## src/rtl/pulse_interval_meter.sv

```systemverilog
// -----------------------------------------------------------------------------
// pulse_interval_meter
//
// Measures the number of 20 ns clock ticks between a start pulse and a stop
// pulse. Reports the tick count with a one-cycle done pulse, or abandons the
// measurement with a one-cycle tmo pulse once TIMEOUT ticks have elapsed.
//
// Parameters:
//   WIDTH     counter / result width in bits
//   TIMEOUT   tick count at which a measurement is abandoned
//             (1 <= TIMEOUT <= 2**WIDTH-1)
//
// Ports:
//   clk        in   system clock (50 MHz)
//   reset      in   synchronous, active-low reset
//   start      in   pulse: begin or restart a measurement
//   stop       in   pulse: end a running measurement
//   abort      in   pulse: cancel a running measurement, no result
//   clr_stats  in   clear min/max statistics (statistics build only)
//   busy       out  high while measuring
//   count      out  last result, held until next result or timeout
//   done       out  one-cycle pulse, count newly valid
//   tmo        out  one-cycle pulse, measurement timed out
//   min_count  out  smallest completed measurement (statistics build only)
//   max_count  out  largest completed measurement (statistics build only)
//
// Optional feature macro: INTERVAL_METER_STATS_EN builds the min/max
// statistics registers; without it min_count/max_count are tied to 0.
// -----------------------------------------------------------------------------
module pulse_interval_meter #(
   parameter int unsigned WIDTH   = 16,
   parameter int unsigned TIMEOUT = 5000
) (
   input  logic             clk,
   input  logic             reset,
   input  logic             start,
   input  logic             stop,
   input  logic             abort,
   input  logic             clr_stats,
   output logic             busy,
   output logic [WIDTH-1:0] count,
   output logic             done,
   output logic             tmo,
   output logic [WIDTH-1:0] min_count,
   output logic [WIDTH-1:0] max_count
);

   localparam logic [0:0] S_IDLE = 1'b0;
   localparam logic [0:0] S_RUN  = 1'b1;

   localparam logic [WIDTH-1:0] TMO_VAL = WIDTH'(TIMEOUT);
   localparam logic [WIDTH-1:0] ONE     = WIDTH'(1);

   logic [0:0]       state_q, state_d;
   logic [WIDTH-1:0] r_q, r_d;
   logic [WIDTH-1:0] count_q, count_d;
   logic             done_q, done_d;
   logic             tmo_q, tmo_d;

   // Event priority in RUN: start (retrigger) > abort > stop > timeout.
   always_comb begin
      state_d = state_q;
      r_d     = r_q;
      count_d = count_q;
      done_d  = 1'b0;
      tmo_d   = 1'b0;
      case (state_q)
         S_IDLE: begin
            if (start) begin
               state_d = S_RUN;
               r_d     = ONE;
            end
         end
         S_RUN: begin
            if (start) begin
               r_d = ONE;
            end else if (abort) begin
               state_d = S_IDLE;
               r_d     = '0;
            end else if (stop) begin
               // A stop coinciding with r == TIMEOUT is still a valid result.
               state_d = S_IDLE;
               r_d     = '0;
               count_d = r_q;
               done_d  = 1'b1;
            end else if (r_q == TMO_VAL) begin
               state_d = S_IDLE;
               r_d     = '0;
               count_d = TMO_VAL;
               tmo_d   = 1'b1;
            end else begin
               r_d = r_q + ONE;
            end
         end
         default: begin
            state_d = S_IDLE;
            r_d     = '0;
         end
      endcase
   end

   always_ff @(posedge clk) begin
      if (!reset) begin
         state_q <= S_IDLE;
         r_q     <= '0;
         count_q <= '0;
         done_q  <= 1'b0;
         tmo_q   <= 1'b0;
      end else begin
         state_q <= state_d;
         r_q     <= r_d;
         count_q <= count_d;
         done_q  <= done_d;
         tmo_q   <= tmo_d;
      end
   end

   assign busy  = (state_q == S_RUN);
   assign count = count_q;
   assign done  = done_q;
   assign tmo   = tmo_q;

`ifdef INTERVAL_METER_STATS_EN
   logic [WIDTH-1:0] min_q, max_q;

   // Statistics follow the result register: they update on the same edge
   // that loads count on a completed measurement (r_q is the new result).
   always_ff @(posedge clk) begin
      if (!reset || clr_stats) begin
         min_q <= '1;
         max_q <= '0;
      end else if (done_d) begin
         if (r_q < min_q) min_q <= r_q;
         if (r_q > max_q) max_q <= r_q;
      end
   end

   assign min_count = min_q;
   assign max_count = max_q;
`else
   logic unused_clr_stats;
   assign unused_clr_stats = clr_stats;
   assign min_count        = '0;
   assign max_count        = '0;
`endif

endmodule

```

## config.mk

```make
export PLATFORM = ihp-sg13g2
export DESIGN_NAME = pulse_interval_meter
export DESIGN_NICKNAME = d
export VERILOG_FILES = /design/src/rtl/pulse_interval_meter.sv
export SDC_FILE = /design/constraint.sdc
export NUM_CORES = 1
export LEC_CHECK = 0
export ABC_AREA = 1
export BUFFER_PORTS_ARGS = -buffer_cell sg13g2_buf_4
export CORE_MARGIN = 25
export CORE_UTILIZATION = 40
export CTS_BUF_LIST = sg13g2_buf_2
export CTS_CLUSTER_DIAMETER = 100
export CTS_CLUSTER_SIZE = 5
export DETAILED_ROUTE_END_ITERATION = 8
export PLACE_DENSITY = 0.69
export SLEW_MARGIN = 10
export SYNTH_ARGS = -nofsm -noshare
export SYNTH_HDL_FRONTEND = slang
export SYNTH_SLANG_ARGS = --single-unit
```

## constraint.sdc

```tcl
create_clock -name clk -period 1.59 [get_ports clk]
set_clock_uncertainty 0.15 [all_clocks]
set_input_delay 0.159 -clock clk [delete_from_list [all_inputs] [get_ports clk]]
set_output_delay 0.159 -clock clk [all_outputs]
set_load 0.01 [all_outputs]
```

==> results.cfg, run 1 <==
[run_status]
status = complete, no violations

[final_layout]
fin_cells = 312
diodes = 0
utilization_pct = 52.5
final_area_um2 = 4090
drive_above_1_share_pct = 14.7
nFillCells = 478
layout.nets = 315
area_growth_pct = 25.2

[detailed_routing]
final_antenna_net_count = 0
vias = 1504
wl_metal3_um = 2760
wl_metal4_um = 290
drt_pass1_iterations = 4
viasPerCell = 4.82
wl_per_cell_um = 21.3
routed.top_layer = Metal4
detailedRoute.firstIterationViolations = 76
drt-total-wl_um = 6650
metal2_length_um = 3600
drc = 0

[logic_synthesis]
yosysUniqueCellTypes = 22
ys_ff_latch = 35
syn_inst = 227
ys_warn_count = 1
synth.top_cell.area_share_pct = 52.4
ys_seq_area_share_pct = 52.4
synth_area_um2 = 3270
yosys.area.top_type = dfrbpq_1
ys_top_cells_by_area = dfrbpq_1 (52%), buf_1 (8.2%), nand2_1 (5.8%)
syn_avg_cell_area_um2 = 14.4

[timing]
max_freq_mhz = 680
relSlewSlack_pct = 90.5
finalCriticalPeriod_ns = 1.47
setup-violations-final = 0
rsz0062_at_grt = true
worst_slew_pin_slew_ns = 0.238
fin_crit_sh_pct = 92.5
hold_violations = 0
fanout_violations = 0
final-max-slew-violation-count = 0
whs_ns = 0.0253

[critical_path]
r2r_cells = 9
crit_start = r_q[5]
reg2reg_slack_ns = 0.12
crit_path_end = busy
start_kind = flop
crit_type = flop to flop
crit_path_max_fanout = 5
timing.rr.end = busy
crit_arrival_ns = 1.45
endpoint_kind = flop
crit_required_ns = 1.57
worstReg2RegStart = r_q[5]

[placed_design]
portBuffers = 23
place_congestion = 0.512
dp.cells = 292
hpwlAfterDp_um = 5410
placed_cell_area_um2 = 3900

[clock_tree]
cts_tree = built
clockBufferDepth = 2
numCtsBuffers = 9
clk_pin_slew_ns = 0.06
clk_latency_ns = 0.25
cts_root_buf = buf_2
htree_levels = 3
clock-sinks = 35

[global_route]
overflow = 0
antenna_found_initial = 0
grt_pass1_vias = 1496
grt_usage_pct = 4.70
grt_max_degree = 9
grt_pass1_wl_um = 9800

[pwr]
vdd_drop_max_v = 0.00451
power-per-cell-area_nw_per_um2 = 390
p_leak_nw = 242

[floorplan]
io_pins = 57
dieHeight_um = 140
n_tap_cell = 0
core-area_um2 = 7800
die-area_um2 = 19700
rows = 23
start_util_pct = 41.9
die_w_um = 140

[job]
cap_violations = 0

[min_path]
hold_class = input pin to flop
[cell usage after synthesis]
master and count:
buf_1 37, dfrbpq_1 35, inv_1 33, nand2_1 26, nand3_1 19, nor2_1 19, o21ai_1 15, a21oi_1 12
a221oi_1 7, nor3_1 6, nand2b_1 3, a22oi_1 2, nand2_2 2, nor3_2 2, nor4_1 2, a21o_1 1
buf_8 1, nand4_1 1, nor2_2 1, nor2b_1 1, tiehi 1, tielo 1
[power breakdown]
group / total, mW / internal, mW / switching, mW
sequential: 1.19 / 1.19 / 0.00306
clock: 0.324 / 0.121 / 0.203
combinational: 0.0801 / 0.0222 / 0.0579
total: 1.60 / 1.33 / 0.264
[state kept, by name, indices dropped and copies added (netlist names)]
signal and flops:
done 1, busy 1, tmo 1, r_q 16, count 16
[worst min-delay path by stage]
| stage | start | end | slack (ns) | cells after the start |
|---|---|---|---|---|
| floorplan | r_q[14] | r_q[14] | 0.12 | 2 |
| global placement | count[0] | count[0] | 0.14 | 2 |
| detailed placement | count[11] | count[11] | 0.14 | 2 |
| CTS | abort | r_q[0] | 0.003 | 4 |
| global route | abort | r_q[0] | 0.01 | 4 |
| finish | abort | r_q[0] | 0.03 | 4 |
[per-layer routing]
layer / global-route usage, % / up-vias
Metal2: 12.8 / 629
Metal5: 0 / -
Metal1: - / 837
Metal4: 0 / 0
Metal3: 6.72 / 38
[cell usage in the layout (no fill, tap or decap), types with 3 or more instances in the layout]
master / Yosys / final
inv_1: 33 / 36
tiehi: 1 / 35
tielo: 1 / 32
dfrbpq_1: 35 / 30
nand2_1: 26 / 26
buf_4: 0 / 24
nand3_1: 19 / 19
nor2_1: 19 / 19
buf_1: 37 / 16
o21ai_1: 15 / 15
a21oi_1: 12 / 12
buf_2: 0 / 10
a221oi_1: 7 / 7
nor3_1: 6 / 6
dfrbpq_2: 0 / 5
nand2b_1: 3 / 3
dlygate4sd3_1: 0 / 3
[per-stage QoR]
stage | power, mW | setup TNS, ns | setup slack, ns
floorplan | 1.28 | 0 | 0.247
CTS | 1.60 | 0 | 0.124
global route | 1.66 | -0.0126 | -0.00647
global placement | 1.28 | 0 | 0.167
finish | 1.60 | 0 | 0.119
detailed placement | 1.28 | 0 | 0.144
[area by class of cell]
type | count | area (um^2) | share of cell area, %
clock inverter | 5 | 27.2 | 0.665
tie | 67 | 486 | 11.9
clock buffer | 9 | 81.6 | 1.99
timing repair buffer | 44 | 523 | 12.8
multi-input combinational | 119 | 1070 | 26.1
sequential | 35 | 1720 | 42.1
inverter | 33 | 183 | 4.48
[kinds of logic after synthesis]
kind of cell,Yosys count,synth area share (%)
AND/OR/NAND/NOR,82,21.0
flip-flops,35,52.4
AO/OA/AOI/OAI,37,11.7
buffers and inverters,71,14.4
other,2,0.444
[critical path: stages, from the launching register on]
cell,delay (ns)
dfrbpq_2,0.21
nor2_1,0.09
nand3_1,0.10
nor2_1,0.08
nand3_1,0.11
nand2_1,0.09
nor2_1,0.06
nor2_1,0.05
dlygate4sd3_1,0.37
nor3_1,0.03
[repair_timing]
item / in CTS / in global routing
hold endpoints to repair: 2 / 0
setup buffers: 0 / 3
gates resized for setup: 0 / 7
hold buffers: 3 / 0
setup endpoints to repair: 0 / 2
No activity file was read; power rests on OpenSTA's default activity.
==> run 2: changes to the inputs <==
--- a/config.mk
+++ b/config.mk
@@ -5,7 +5,6 @@
 export SDC_FILE = /design/constraint.sdc
 export NUM_CORES = 1
 export LEC_CHECK = 0
-export ABC_AREA = 1
 export BUFFER_PORTS_ARGS = -buffer_cell sg13g2_buf_4
 export CORE_MARGIN = 25
 export CORE_UTILIZATION = 40
==> run 2 against run 1 <==
Core utilization shrank 0.79 points. Global-route usage rose by 0.28 points. Fmax decreased by 3.6%. First-iteration DRC count rose by 58%. Die area up 4.3%. Cell area rose by 6.1%. Non-clock buffer count is 5 higher. Hold slack improved by 0.12 ns. Sequential power hardly changed. Clock power is 3% higher. Critical path type unchanged. Largest cell class unchanged. Largest power group unchanged.
==> results.cfg, run 2 <==
[logic_synthesis]
synth_commonest_cells = dfrbpq_1 (35), buf_1 (34), nand3_1 (28), nand2_1 (22), nor2_1 (20)
yosys.area.top_type = dfrbpq_1
ys_ff_latch = 35
yosysUniqueCellTypes = 31
syn_avg_cell_area_um2 = 15.0
ys_top_cells_by_area = dfrbpq_1 (49%), nand3_1 (7.3%), buf_1 (7.1%)
synth.top_cell.area_share_pct = 49.2
syn_inst = 232
yosysMostFrequentCell = dfrbpq_1
ys_seq_area_share_pct = 49.2
ys_warn_count = 1
synth_area_um2 = 3490
synth_ff_type = dfrbpq_1

[min_path]
hold_start = count[2]
hold_class = flop to flop

[placed_design]
hpwlAfterDp_um = 5810
placed_cell_area_um2 = 4150
portBuffers = 23
place_congestion = 0.497

[critical_path]
start_kind = flop
crit_path_max_fanout = 8
crit_required_ns = 1.58
crit_type = flop to flop
crit_start = r_q[12]
critical_path.cell_chain = nand3_1 -> nor3_1 -> nand4_1 -> a21oi_1 -> buf_8 -> o21ai_1
endpoint_kind = flop
cp_slowest_stage_delay_ns = 0.29
cpMaxStageDelayCell = nand4_1
crit_arrival_ns = 1.51
worstReg2RegStart = r_q[12]

[detailed_routing]
drt_pass1_iterations = 4
final_antenna_net_count = 0
drt-total-wl_um = 7300
viasPerCell = 5.19
vias = 1660
detailedRoute.firstIterationViolations = 120
wl_metal3_um = 3200
metal2_length_um = 3930
drc = 0
wl_per_cell_um = 22.8
wl_metal4_um = 172

[timing]
final-max-slew-violation-count = 0
fin_crit_sh_pct = 96.0
finalCriticalPeriod_ns = 1.53
rsz0062_at_grt = true
relSlewSlack_pct = 88.0
whs_ns = 0.150
fin_tns_setup_ns = 0
hold_violations = 0
worst_slew_pin_slew_ns = 0.302
max_freq_mhz = 655
fanout_violations = 0
setup-violations-final = 0

[global_route]
grt_pass1_vias = 1665
antenna_found_initial = 0
grt_pass1_wl_um = 10900
grt_max_degree = 9
grt_usage_pct = 4.97
overflow = 0

[run_status]
status = complete, no violations

[clock_tree]
clock-sinks = 35
cts_tree = built
clk_latency_ns = 0.26
clk_pin_slew_ns = 0.06
htree_levels = 3
clockBufferDepth = 2
numCtsBuffers = 9
post-cts-setup-buffers = 0
cts_root_buf = buf_2

[final_layout]
multi_input_area_um2 = 1360
nFillCells = 500
layout.nets = 323
final_area_um2 = 4340
final-seq-area_um2 = 1710
utilization_pct = 51.7
drive_above_1_share_pct = 12.8
diodes = 0
final_cell_mix = dfrbpq_1 (35), tiehi (35), tielo (32)
area_growth_pct = 24.5

[floorplan]
die_w_um = 143
dieHeight_um = 143
io_pins = 57
start_util_pct = 41.5
die-area_um2 = 20600
n_tap_cell = 0
rows = 24
core-area_um2 = 8400

[pwr]
p_leak_nw = 269
power-per-cell-area_nw_per_um2 = 376
power_mw = 1.63
vdd_drop_max_v = 0.00315

[job]
cap_violations = 0
-- run 2: final timing paths --
path	cells past startpoint	slack, ns	endpoint
setup / recovery	6	0.06	count[15]
hold / removal	2	0.15	count[2]
setup reg to reg	6	0.06	count[15]
hold reg to reg	2	0.15	count[2]
-- run 2: cell families (layout without fill, tap and decap cells) --
logic type,after synthesis,in the layout,synth area share (%)
AOI/OAI and AO/OA,33,33,9.62
other,2,67,0.416
DFF,35,35,49.2
buffers and inverters,54,77,11.4
xor gates and xnor gates,7,7,2.91
and+or+nand+nor,101,101,26.5
-- run 2: layer usage --
metal	vias up	GRT usage (%)	share of wire, %
Metal5	-	0	0
Metal3	35	7.94	44
Metal4	0	0.115	2.4
Metal1	900	-	-
Metal2	725	12.4	54
-- run 2: what timing repair did --
| action | in CTS | in global routing |
|---|---|---|
| setup endpoints to repair | 0 | 7 |
| resized for setup | 0 | 1 |
| hold buffers | 4 | 1 |
| endpoints found under the hold margin | 5 | 1 |
-- run 2: report_power, final --
part	internal (mW)	total [mW]	switching [mW]
Sequential	1.20	1.20	0.00690
Clock	0.121	0.333	0.212
Combinational	0.0307	0.0984	0.0677
-- run 2: worst max-delay path, delay by kind of cell (launching register included) --
family	cells	cell delay (ns)
buffers and inverters	1	0.14
flip-flops	1	0.22
AND/OR/NAND/NOR	3	0.58
AO/OA/AOI/OAI	2	0.31
-- run 2: metrics by stage --
stage                     setup slack (ns)  cells
after floorplan                      0.369    297
after global placement               0.141    301
after detailed placement             0.107    301
after CTS                           0.0925    319
after global routing               -0.0127    320
final                               0.0644    320
-- run 2: area by class of cell --
type                    count  share of cell area [%]
tie cells                  67                    11.2
inverters                  14                    1.76
repair buffers             49                    13.6
flip-flops and latches     35                    39.5
multi-input cells         141                    31.4
clock inverters             5                   0.627
clock buffers               9                    1.88
==> run 3: changes to the inputs <==
--- a/config.mk
+++ b/config.mk
@@ -5,10 +5,10 @@
 export SDC_FILE = /design/constraint.sdc
 export NUM_CORES = 1
 export LEC_CHECK = 0
-export BUFFER_PORTS_ARGS = -buffer_cell sg13g2_buf_4
-export CORE_MARGIN = 25
+export BUFFER_PORTS_ARGS = -buffer_cell sg13g2_buf_2
+export CORE_MARGIN = 22
 export CORE_UTILIZATION = 40
-export CTS_BUF_LIST = sg13g2_buf_2
+export CTS_BUF_LIST = sg13g2_buf_16
 export CTS_CLUSTER_DIAMETER = 100
 export CTS_CLUSTER_SIZE = 5
 export DETAILED_ROUTE_END_ITERATION = 8
==> run 3 against run 2 <==
Sequential share of layout area is 0.87 points lower. Sequential power hardly changed. Largest cell class unchanged. First-iteration DRC count is 33% lower. Fmax is 6.9% higher. Global-route usage is 0.31 points higher. Wire length is 2.5% lower. Count of clock-buffer cells in the layout stayed put.
==> results.cfg, run 3 (same netlist as run 2, synthesis figures left out) <==
[run_status]
status = complete, no violations

[min_path]
hold_class = input pin to flop
min_path_cells = 3
whs_endpoint = done
hold_start = stop

[detailed_routing]
drt-total-wl_um = 7120
viasPerCell = 5.23
drt_pass1_iterations = 4
detailedRoute.firstIterationViolations = 81
drc = 0
wl_per_cell_um = 22.7
vias = 1638
final_antenna_net_count = 0

[timing]
fanout_violations = 0
relSlewSlack_pct = 88.1
max_freq_mhz = 700
final-max-slew-violation-count = 0
hold_violations = 0
finalCriticalPeriod_ns = 1.43
worst_slew_pin_slew_ns = 0.299
rsz0062_at_grt = false
whs_ns = 0.0565
setup-violations-final = 0
fin_crit_sh_pct = 89.8
fin_tns_setup_ns = 0

[pwr]
switching_share_pct = 15.7
power_frac_comb_pct = 3.5
vdd_drop_max_v = 0.00478
p_sw_mw = 0.383
power-per-cell-area_nw_per_um2 = 550
p_leak_nw = 269
p_int_mw = 2.06
clockPowerShare_pct = 46.7
seqPwrFrac_pct = 49.8

[placed_design]
place_congestion = 0.547
portBuffers = 23
hpwlAfterDp_um = 5600

[clock_tree]
htree_levels = 3
postCtsHoldBufs = 0
clock-sinks = 35
cts_tree = built
post_cts_resized = 0
clk_pin_slew_ns = 0.02
clockBufferDepth = 2
clk_latency_ns = 0.16
numCtsBuffers = 9
cts_root_buf = buf_16

[floorplan]
rows = 24
n_tap_cell = 0
start_util_pct = 41.3
io_pins = 57
core-area_um2 = 8450
die_w_um = 137
dieHeight_um = 137
die-area_um2 = 18900

[critical_path]
crit_path_max_fanout = 8
worstReg2RegStart = r_q[12]
cpMaxStageDelayCell = dfrbpq_1
endpoint_kind = flop
crit_arrival_ns = 1.32
start_kind = flop
critical_path.cell_chain = nand3_1 -> nor3_1 -> nand4_1 -> buf_2 -> a21oi_1 -> buf_2 -> o21ai_1
r2r_cells = 7
path_common_cell = buf_2
reg2reg_slack_ns = 0.16
crit_type = flop to flop
crit_required_ns = 1.48
cp_slowest_stage_delay_ns = 0.20
timing.rr.end = count[5]

[global_route]
grt_usage_pct = 5.28
antenna_found_initial = 0
grt_pass1_vias = 1658
overflow = 0
grt_pass1_wl_um = 10700
grt_max_degree = 9

[final_layout]
drive_above_1_share_pct = 13.1
diodes = 0
layout.nets = 316
final_cell_mix = dfrbpq_1 (35), tiehi (35), tielo (32)
nFillCells = 495
area_growth_pct = 27.3

[job]
cap_violations = 0
[run 3: cell count changes in the layout (fill, tap and decap cells not counted), sizes merged]
cell | previous run | this run
buf | 53 | 51
dlygate4sd3 | 5 | 0
[run 3: per-layer routing]
layer   wire (um)  global-route usage, %
Metal2       3810                   13.6
Metal3       3070                   8.07
Metal4        232                  0.147
Metal5          0                      0
[run 3: area by class of cell]
type / instances / area (um^2) / area share (%)
multi-input cells: 141 / 1360 / 30.6
repair buffers: 42 / 367 / 8.26
flip-flops and latches: 35 / 1710 / 38.6
clock inverters: 5 / 27.2 / 0.613
clock buffers: 9 / 408 / 9.19
tie cells: 67 / 486 / 11.0
inverters: 14 / 76.2 / 1.72
[run 3: worst max path at each step]
| stage | from | end | cells after the start |
|---|---|---|---|
| 2_1_floorplan | r_q[5] | r_q[15] | 5 |
| 3_3_place_gp | r_q[12] | count[5] | 6 |
| 3_5_place_dp | r_q[12] | count[5] | 6 |
| 4_1_cts | r_q[12] | r_q[9] | 7 |
| 5_1_grt | r_q[12] | r_q[9] | 8 |
| 6_report | r_q[12] | count[5] | 7 |
[run 3: timing repair]
action / in CTS / in global routing
endpoints found under the setup margin: 0 / 9
hold endpoints to repair: 0 / 0
setup buffers: 0 / 2
[run 3: worst max-delay path: cells and delay by family (launching register included)]
kind / cells / cell delay, ns
and+or+nand+nor: 3 / 0.44
buffers and inverters: 2 / 0.29
AOI/OAI and AO/OA: 2 / 0.22
DFF: 1 / 0.20
[run 3: power groups by stage]
stage	registers, mW	clock network, mW	logic (mW)
floorplan	1.22	0	0.0760
global placement	1.22	0	0.0782
detailed placement	1.22	0	0.0795
CTS	1.22	1.16	0.0797
global route	1.22	1.19	0.0976
finish	1.22	1.14	0.0856
[run 3: stage by stage]
stage	std cells	power (mW)	cell area (um^2)	worst slack [ns]	util, %
global route	313	2.50	4440	0.103	52.6
detailed placement	297	1.30	3990	0.0805	47.2
CTS	311	2.45	4420	0.0772	52.4
finish	313	2.44	4440	0.162	52.6
floorplan	297	1.30	3960	0.369	-
global placement	297	1.30	3990	0.0993	47.2
